[src/rtl/fifo_write_arbiter.sv]
// Round-robin, burst-bounded arbiter sharing one FIFO write port among N_REQ
// valid/ready producers. Define ARB_STATS_EN to add per-requester transfer counters.
module fifo_write_arbiter #(
  parameter int N_REQ      = 4,
  parameter int DATA_WIDTH = 8,
  parameter int MAX_BURST  = 4
) (
  input  logic                        clk,
  input  logic                        reset,
  input  logic [N_REQ-1:0]            req_valid,
  input  logic [N_REQ*DATA_WIDTH-1:0] req_data,
  output logic [N_REQ-1:0]            req_ready,
  input  logic                        fifo_full,
  output logic                        fifo_write,
  output logic [DATA_WIDTH-1:0]       fifo_write_data,
  output logic [N_REQ-1:0]            grant,
  output logic                        busy
`ifdef ARB_STATS_EN
  ,
  output logic [N_REQ*16-1:0]         xfer_count
`endif
);

  localparam int IDX_W = $clog2(N_REQ);
  localparam int CNT_W = $clog2(MAX_BURST + 1);

  typedef enum logic {IDLE, GRANT} state_t;

  state_t             state_q, state_d;
  logic [N_REQ-1:0]   grant_q, grant_d;
  logic [IDX_W-1:0]   last_q, last_d;
  logic [CNT_W-1:0]   burst_cnt_q, burst_cnt_d;
  logic [IDX_W-1:0]   owner;
  logic               owner_vld;
  logic               xfer;
  logic               release_now;
  logic [N_REQ-1:0]   pick;

  // First valid index at offsets last+1 .. last+N_REQ; 'last' itself is considered last.
  function automatic logic [N_REQ-1:0] rr_pick(input logic [N_REQ-1:0] vld,
                                               input logic [IDX_W-1:0] last);
    int idx;
    rr_pick = '0;
    for (int o = N_REQ; o >= 1; o--) begin
      idx = (int'(last) + o) % N_REQ;
      if (vld[idx]) rr_pick = N_REQ'(1) << idx;
    end
  endfunction

  always_comb begin
    owner           = '0;
    fifo_write_data = '0;
    for (int i = 0; i < N_REQ; i++) begin
      if (grant_q[i]) begin
        owner           = IDX_W'(i);
        fifo_write_data = req_data[i*DATA_WIDTH +: DATA_WIDTH];
      end
    end
  end

  assign owner_vld  = |(grant_q & req_valid);
  assign xfer       = owner_vld & ~fifo_full;
  assign fifo_write = xfer;
  assign req_ready  = grant_q & {N_REQ{~fifo_full}};
  assign grant      = grant_q;
  assign busy       = (state_q == GRANT);

  always_comb begin
    state_d     = state_q;
    grant_d     = grant_q;
    last_d      = last_q;
    burst_cnt_d = burst_cnt_q;
    release_now = 1'b0;
    pick        = '0;
    case (state_q)
      IDLE: begin
        if (|req_valid) begin
          grant_d     = rr_pick(req_valid, last_q);
          burst_cnt_d = '0;
          state_d     = GRANT;
        end
      end
      GRANT: begin
        // A stalled FIFO freezes the count, so only a dropped valid can release.
        release_now = ~owner_vld | (xfer & (burst_cnt_q == CNT_W'(MAX_BURST - 1)));
        if (release_now) begin
          last_d = owner;
          pick   = rr_pick(req_valid, owner);
          if (|pick) begin
            grant_d     = pick;
            burst_cnt_d = '0;
          end else begin
            grant_d = '0;
            state_d = IDLE;
          end
        end else if (xfer) begin
          burst_cnt_d = burst_cnt_q + CNT_W'(1);
        end
      end
      default: begin
        state_d = IDLE;
        grant_d = '0;
      end
    endcase
  end

  always_ff @(posedge clk) begin
    if (reset) begin
      state_q     <= IDLE;
      grant_q     <= '0;
      last_q      <= IDX_W'(N_REQ - 1);
      burst_cnt_q <= '0;
    end else begin
      state_q     <= state_d;
      grant_q     <= grant_d;
      last_q      <= last_d;
      burst_cnt_q <= burst_cnt_d;
    end
  end

`ifdef ARB_STATS_EN
  logic [15:0] xfer_cnt_q [N_REQ];

  always_ff @(posedge clk) begin
    if (reset) begin
      for (int i = 0; i < N_REQ; i++) xfer_cnt_q[i] <= '0;
    end else begin
      for (int i = 0; i < N_REQ; i++) begin
        if (req_valid[i] && req_ready[i] && (xfer_cnt_q[i] != 16'hFFFF))
          xfer_cnt_q[i] <= xfer_cnt_q[i] + 16'd1;
      end
    end
  end

  always_comb begin
    xfer_count = '0;
    for (int i = 0; i < N_REQ; i++) xfer_count[i*16 +: 16] = xfer_cnt_q[i];
  end
`endif

endmodule

[config.mk]
export PLATFORM = ihp-sg13g2
export DESIGN_NAME = fifo_write_arbiter
export DESIGN_NICKNAME = d
export VERILOG_FILES = /design/src/rtl/fifo_write_arbiter.sv
export SDC_FILE = /design/constraint.sdc
export NUM_CORES = 1
export LEC_CHECK = 0
export BUFFER_PORTS_ARGS = -buffer_cell sg13g2_buf_2
export CORE_MARGIN = 35
export CORE_UTILIZATION = 50
export DETAILED_ROUTE_END_ITERATION = 10
export MAX_ROUTING_LAYER = Metal4
export PLACE_DENSITY = 0.81
export SETUP_SLACK_MARGIN = 0.05
export SLEW_MARGIN = 10
export SYNTH_ARGS = -nofsm -noshare
export SYNTH_HDL_FRONTEND = slang
export SYNTH_SLANG_ARGS = --single-unit
[constraint.sdc]
create_clock -name clk -period 1.4 [get_ports clk]
set_input_delay 0.28 -clock clk [delete_from_list [all_inputs] [get_ports clk]]
set_output_delay 0.28 -clock clk [all_outputs]
set_load 0.05 [all_outputs]
Word-level counts from Yosys, hierarchy flattened
Index checks and enable logic that the tools add are counted.
{ "totals": {"regBits": 10, "in_bits": 39, "out_inout_bits": 18, "wordCells": 118} }
{ "op_classes": {"n_addsub": 9, "n_lt_le_gt_ge": 8, "n_eq_ne": 5, "shift": 8, "mux": 54, "bitwise": 16, "reduce_logical": 14} }
{ "ops": {"columns": ["operator", "n"], "rows": [
  ["$shl 1x32->4 const A", 8],
  ["$mux 4", 13],
  ["$lt 3x4->1 const B", 8],
  ["$mux 8", 4],
  ["$mux 1", 20],
  ["$bmux 1 s2", 8],
  ["$reduce_or 2->1", 8],
  ["$mux 3", 4],
  ["$reduce_or 4->1", 3],
  ["$add 2x1->2 const B", 4],
  ["$add 2x2->2 const B", 4],
  ["$and 1x1->1 const A", 8],
  ["$and 4x4->4", 2],
  ["$pmux 4 s2", 1],
  ["$pmux 3 s2", 1],
  ["$mux 2", 2],
  ["$reduce_and 2->1", 2],
  ["$add 3x1->3 const B", 1],
  ["$eq 3x2->1 const B", 1],
  ["$ne 3x1->1 const B", 1],
  ["$ne 3x2->1 const B", 1],
  ["$not 1->1", 3],
  ["$reduce_and 3->1", 1],
  ["$and 1x1->1", 2],
  ["other kinds (4)", 4]
]} }

Longest topological paths before layout
Gate-level depths: netlist (run 1).
{ "logic_depth": {"word_depth": 19, "mapped_depth": 8, "mapped_depth_nobuf": 6} }

Worst setup path after synthesis (run 1)
OpenSTA, ideal clock, no wires.
{ "synth_path": {"kind": "reg2out", "from": "register grant_q[1] (netlist: grant[1])", "to": "output fifo_write_data[0]", "arrival_time_ns": 1.210, "required_time_ns": 1.120, "path_slack_ns": -0.090, "path_stages_with_launch": 7, "n_path_buf": 2, "cell_sequence": "dfrbpq_1 > buf_8 > buf_1 > a22oi_1 > nor2_1 > a21oi_1 > o21ai_1"} }
{ "synth_via": {"elab_chain_cells": 3} }
{ "synth_rtl": {"columns": ["item", "line", "text"], "rows": [
  ["from (decl)", "30", "logic [N_REQ-1:0] grant_q, grant_d;"],
  ["from (signal assigned)", "115", "grant_q <= grant_d;"],
  ["$mux 8 (3 in series)", "54", "if (grant_q[i]) begin"],
  ["to (decl)", "15", "output logic [DATA_WIDTH-1:0] fifo_write_data,"]
]} }
Every way passes these cells.

Worst setup path after layout (run 1)
{ "layout_path": {"from": "register grant_q[1] (netlist: grant[1])", "to": "register grant_q[2] (netlist: grant[2])"} }
{ "layout_via": {"elab_chain_cells": 17, "word_cells_on_any_way": 49, "cone_classes": "add/sub (4); eq/ne (1); shift (4); mux (24); bitwise (9); reduce/logical (7)"} }
{ "layout_rtl": {"columns": ["item", "line", "text"], "rows": [
  ["$mux 1", "54", null],
  ["$mux 2 (2 in series)", "54", null],
  ["$add 2x1->2", "45", "idx = (int'(last) + o) % N_REQ;"],
  ["$bmux 1 s2 / $reduce_or 2->1 (equally long branches)", null, null],
  ["$mux 1 (implied by the code) / $and 1x1->1 (equally long branches)", null, null],
  ["$mux 1 (implied by the code) / $shl 1x32->4 (equally long branches)", "46", "if (vld[idx]) rr_pick = N_REQ'(1) << idx;"],
  ["$mux 4 (4 in series)", "46", null],
  ["$mux 4", "86", "if (release_now) begin"],
  ["$mux 4", "75", "case (state_q)"],
  ["$reduce_or 4->1", "89", "if (|pick) begin"],
  ["$mux 4", "89", null],
  ["$mux 4", "86", null],
  ["$pmux 4 s2", "75", null]
]} }
Several ways; a longest one is shown, not always the timed one. The select of a mux whose other input is x is not followed.
A chain may end at the register's enable or synchronous reset.

==> results.toml, run 1 <==
[run_status]
status = "finished, final reports clean"

[layout]
fin_cells = 266
syn_to_final_growth_pct = 31.1
fill_cells = 217
final_area_um2 = 2850
drive_gt1_share_pct = 31.6
diodes = 0
final_common_cell = "buf_2"
nNetsFinal = 307
final_cell_mix = "59 x buf_2, 26 x o21ai_1, 23 x buf_1"

[grt]
track_usage_pct = 6.73
overflow = 0
grt_pass1_vias = 1460
grt_pass1_wl_um = 10100
grtUsagemetal2_pct = 11.7
top_usage_layer = "Metal2"
gr-usage-metal4_pct = 0
grt_max_degree = 9
antenna_found_initial = 0
use_metal3_pct = 8.09

[routing]
vias = 1596
ant_nets = 0
dr.pass1.iters = 4
drc = 0
first_iter_violations = 134
wl_metal4_um = 264
avgRoutedWirePerCell_um = 27.3
wl_metal2_um = 3820
route.metal3.wl_um = 3170
wl_um = 7250
via_per_inst = 6.00

[critical_path]
r2r_setup_slack_ns = 0.06
critPathMaxStageDelay_ns = 0.29
r2r-start = "grant[1]"
critPathSlowestCell = "or4_2"
worstPathArrival_ns = 1.37
crit_path_end_kind = "flop"
path_cells = "buf_4, nor2b_1, o21ai_1, nand4_1, or4_2, a21o_1, a21oi_2"
timing.rr.end = "grant[2]"
required_ns = 1.43
worstSetupStartpointType = "flop"
critical_path_class = "flop to flop"
reg2reg_depth = 7
crit_path_max_fanout = 7

[placed_design]
place_area_um2 = 2680
finalWeightedCongestion = 0.710
dp.cells = 252
port_buffers = 56
dpl.hpwl_um = 6080

[min_path]
hold_class = "input port to flop"
hold_depth = 2
min_to = "burst_cnt_q[0]"
min_from = "reset"

[floorplanning]
dieHeight_um = 136
die_x_um = 136
dieArea_um2 = 18500
nWellTaps = 0
core-area_um2 = 3980
initial_core_util_pct = 54.7
pin_count = 57
num_rows = 16

[yosys]
synth_cell_type_count = 33
yosys.area.top_type = "dfrbpq_1"
seq_area_frac_synth_pct = 22.5
synth_area_leaders = "dfrbpq_1 23%, o21ai_1 11%, a21oi_1 8.8%"
synth_area_um2 = 2180
yosys_warnings = 1
yosys.area.top_type_share_pct = 22.5
ys_ff_latch = 10
syn-instance-count = 181
synth_area_per_cell_um2 = 12.0

[clock_tree]
htree_levels = 1
cts_sinks = 10
clock-root-buffer = "buf_2"
hold_buffers = 0
cts_max_path_buffers = 2
cts_tree = "built"
clock_latency_ns = 0.15
path_clk_slew_ns = 0.05
cts_buffers = 3

[pwr]
p_per_area_nw_per_um2 = 788
sequentialPowerShare_pct = 25.1
pwr-share-comb_pct = 70.7
p_int_mw = 1.13
leakagePower_nw = 85.3
worst_ir_drop_vdd_v = 0.00547
clockPowerShare_pct = 4.2
p_sw_mw = 1.12
switching_share_pct = 49.9

[timing]
rsz0062_at_grt = "yes"
drv_fanout = 0
finalHoldViolCount = 0
tightest_slew_ns = 0.235
post-route-period-util_pct = 95.4
finalSetupViolations = 0
drv_slew = 0
period_needed_ns = 1.34
skew_ns = 0.000368
relSlewSlack_pct = 90.6
fmax_ghz = 0.749

[job]
maxCapViolations = 0
-- layer usage --
layer   part of all wire (%)  vias to the layer above
Metal1                     -                      800
Metal2                    53                      717
Metal3                    44                       79
Metal4                   3.6                        0
Metal5                     0                        -
-- repair_timing --
| action | 4_1_cts | 5_1_grt |
|---|---|---|
| pin swaps | 1 | 17 |
| gates resized for setup | 5 | 9 |
| setup buffers | 1 | 10 |
| gates cloned | 0 | 0 |
| setup endpoints to repair | 8 | 15 |
-- worst max-delay path, delay by kind of cell, from the launching register on --
family          cells  cell delay, ns
buf+inv             1            0.10
flops               1            0.23
compound gates      3            0.38
simple gates        3            0.51
-- through the flow --
step	worst slack, ns	setup TNS [ns]	hold WS [ns]	power, mW	util (%)
finish	0.0647	0	0.266	2.25	71.7
CTS	0.0527	0	0.268	2.11	68.5
global route	0.00351	0	0.262	2.36	71.7
global placement	0.0590	0	0.278	1.97	67.3
detailed placement	-0.00533	-0.00533	0.279	2.00	67.3
floorplan	0.0538	0	0.254	1.66	-
-- layout make-up --
type	instances	area (um2)	area share, %
timing repair buffer	87	791	27.7
tie	10	72.6	2.54
inverter	10	56.2	1.97
sequential	10	497	17.4
clock buffer	3	27.2	0.954
multi-input combinational	146	1410	49.4
-- flip-flops by register name (all words and copies together), names as in the netlist --
register	cells
grant	4
burst_cnt_q	3
busy	1
last_q	2
-- worst max path at each step --
stage,start,endpoint,slack (ns),cells past startpoint
5_1_grt,grant[1],fifo_write_data[7],0.004,6
3_5_place_dp,req_valid[1],grant[1],-0.005,8
3_3_place_gp,req_valid[0],grant[1],0.06,7
2_1_floorplan,grant[3],fifo_write_data[0],0.05,4
6_report,grant[1],grant[2],0.06,7
4_1_cts,grant[3],fifo_write_data[6],0.05,5
-- cells by family after synthesis --
group / synth area share, %
simple gates: 31.4
other cells: 0.334
mux: 1.67
compound gates: 31.1
flops: 22.5
buf+inv: 13.0
-- synth_stat cells --
library cell,n
nand4_1,3
a221oi_1,4
buf_8,4
nor2_2,2
o21ai_1,26
tiehi,1
nor2b_2,1
a21o_1,2
nor3_2,1
mux2_1,2
nor2b_1,15
a21oi_1,21
a22oi_1,14
dfrbpq_1,10
nor4_2,1
nand2b_2,1
or4_2,1
and2_1,4
nor2_1,20
or2_1,1
nand2b_1,3
nand3b_1,1
nor3_1,4
a21oi_2,1
buf_1,6
inv_1,9
or3_1,1
nand2_2,1
nand3_1,2
buf_4,3
nand2_1,14
buf_16,1
inv_2,1
-- power by group through the flow --
stage                     clock (mW)  combinational [mW]  sequential [mW]
final                         0.0945                1.59            0.563
after CTS                     0.0956                1.45            0.571
after global routing           0.107                1.68            0.575
after floorplan                    0                1.05            0.614
after global placement             0                1.39            0.577
after detailed placement           0                1.42            0.583
No activity file was read; power rests on OpenSTA's default activity.
==> run 2, diff against run 1 <==
Settings changed: PLACE_DENSITY 0.81 to 0.79, REMOVE_ABC_BUFFERS from default to 1.
==> run 2 against run 1 <==
Register-to-register slack worse by 0.02 ns; fmax decreased by 1.7%; routed wire length is 2.1% lower; cell area increased by 2.0%; critical path depth grew 1; global-route usage increased by 0.091 points; worst setup slack worse by 0.024 ns; total power increased by 2.4%; clock skew hardly changed; combinational power rose by 4%; critical path type unchanged; largest power group unchanged; highest routed layer unchanged.
==> results.toml, run 2 (synthesis results as in run 1) <==
[run_status]
status = "finished, final reports clean"

[routing]
avgRoutedWirePerCell_um = 26.6
wl_um = 7100
drc = 0
via_per_inst = 6.01
vias = 1604
first_iter_violations = 77
dr.pass1.iters = 4
ant_nets = 0

[layout]
multi_input_area_um2 = 1420
final_cell_mix = "57 x buf_2, 26 x o21ai_1, 23 x buf_1"
diodes = 0
syn_to_final_growth_pct = 33.8
largest_reg_flops = 4
nNetsFinal = 308
seq_area_um2 = 495
drive_gt1_share_pct = 32.6
final_common_cell = "buf_2"
final_area_um2 = 2910
fill_cells = 211

[clock_tree]
cts_sinks = 10
path_clk_slew_ns = 0.06
htree_levels = 1
cts_buffers = 3
clock_latency_ns = 0.16
cts_tree = "built"
hold_buffers = 0
clock-root-buffer = "buf_2"
cts_max_path_buffers = 2

[critical_path]
worstSetupStartpointType = "flop"
reg2reg_depth = 8
critPathSlowestCell = "dfrbpq_2"
crit_path_max_fanout = 5
critical_path_class = "flop to flop"
r2r-start = "grant[1]"
r2r_setup_slack_ns = 0.04
path_cells = "buf_1, nor2b_2, nand3b_1, a221oi_1, buf_1, o21ai_1, a21oi_1, mux2_1"
critPathMaxStageDelay_ns = 0.21
timing.rr.end = "grant[0]"
worstPathArrival_ns = 1.41
worst_path_most_repeated_cell = "buf_1"
required_ns = 1.45
cp_num_buf_inv = 2
crit_path_end_kind = "flop"
cp_num_cells = 8
critical_path.top_delay_family = "compound AO/OA/AOI/OAI gates"

[grt]
grt_pass1_vias = 1521
grt_pass1_wl_um = 10200
track_usage_pct = 6.82
overflow = 0
grt_max_degree = 9
antenna_found_initial = 0

[timing]
tightest_slew_ns = 0.212
post-route-period-util_pct = 97.1
whs_ns = 0.253
rsz0062_at_grt = "yes"
drv_fanout = 0
finalSetupViolations = 0
drv_slew = 0
fmax_ghz = 0.736
finalHoldViolCount = 0
period_needed_ns = 1.36
skew_ns = 0.000707
relSlewSlack_pct = 91.5
fin_setup_tns_ns = 0

[floorplanning]
dieHeight_um = 136
pin_count = 57
dieArea_um2 = 18500
nWellTaps = 0
die_x_um = 136
num_rows = 16
initial_core_util_pct = 54.7
core-area_um2 = 3980

[min_path]
min_from = "reset"
min_to = "busy"
hold_depth = 2
hold_class = "input port to flop"

[pwr]
p_per_area_nw_per_um2 = 790
worst_ir_drop_vdd_v = 0.0102
leakagePower_nw = 81.9

[job]
maxCapViolations = 0

[placed_design]
finalWeightedCongestion = 0.759
port_buffers = 56
place_area_um2 = 2700
dpl.hpwl_um = 6020
-- run 2: cell count changes in the layout (fill, tap and decap cells not counted) --
cell / before / now
nor2_1: 20 / 19
buf_4: 8 / 9
dfrbpq_1: 6 / 7
nand2b_2: 1 / 2
buf_8: 0 / 2
dfrbpq_2: 4 / 3
nor3_1: 4 / 3
nor3_2: 1 / 2
buf_2: 59 / 57
nor2_2: 2 / 3
nand2b_1: 3 / 2
-- run 2: where the power goes --
group	total [mW]	switching (mW)	internal [mW]
registers	0.548	0.0602	0.488
logic	1.65	1.01	0.640
clock network	0.102	0.0591	0.0427
-- run 2: worst max path at each step --
stage / from / endpoint
detailed placement: req_valid[0] / burst_cnt_q[1]
global route: grant[0] / fifo_write_data[1]
floorplan: grant[1] / fifo_write_data[0]
CTS: grant[1] / fifo_write_data[0]
finish: grant[1] / grant[0]
global placement: req_valid[0] / grant[1]
-- run 2: cell type report --
class,count,share of cell area (%)
flip-flops and latches,10,17.0
tie cells,10,2.49
repair buffers,88,28.7
multi-input cells,146,48.9
inverters,10,1.93
clock buffers,3,0.935
-- run 2: layer usage --
layer	vias up	wire length (um)	track usage, %
Metal4	0	296	0
Metal3	62	3100	7.48
Metal2	738	3710	12.8
Metal1	804	-	-
Metal5	-	0	-
-- run 2: stage by stage --
stage	util [%]	cells	power, mW	worst slack, ns
after detailed placement	67.8	256	2.00	-0.0597
after global routing	73.2	267	2.44	-0.0639
after CTS	69.7	261	2.16	0.0468
after floorplan	-	176	1.53	-0.220
final	73.2	267	2.30	0.0409
after global placement	67.8	256	1.97	-0.0110
-- run 2: timing repair --
action / CTS / global route
pin swaps: 1 / 10
setup endpoints to repair: 15 / 16
resized for setup: 12 / 14
setup buffers: 2 / 6
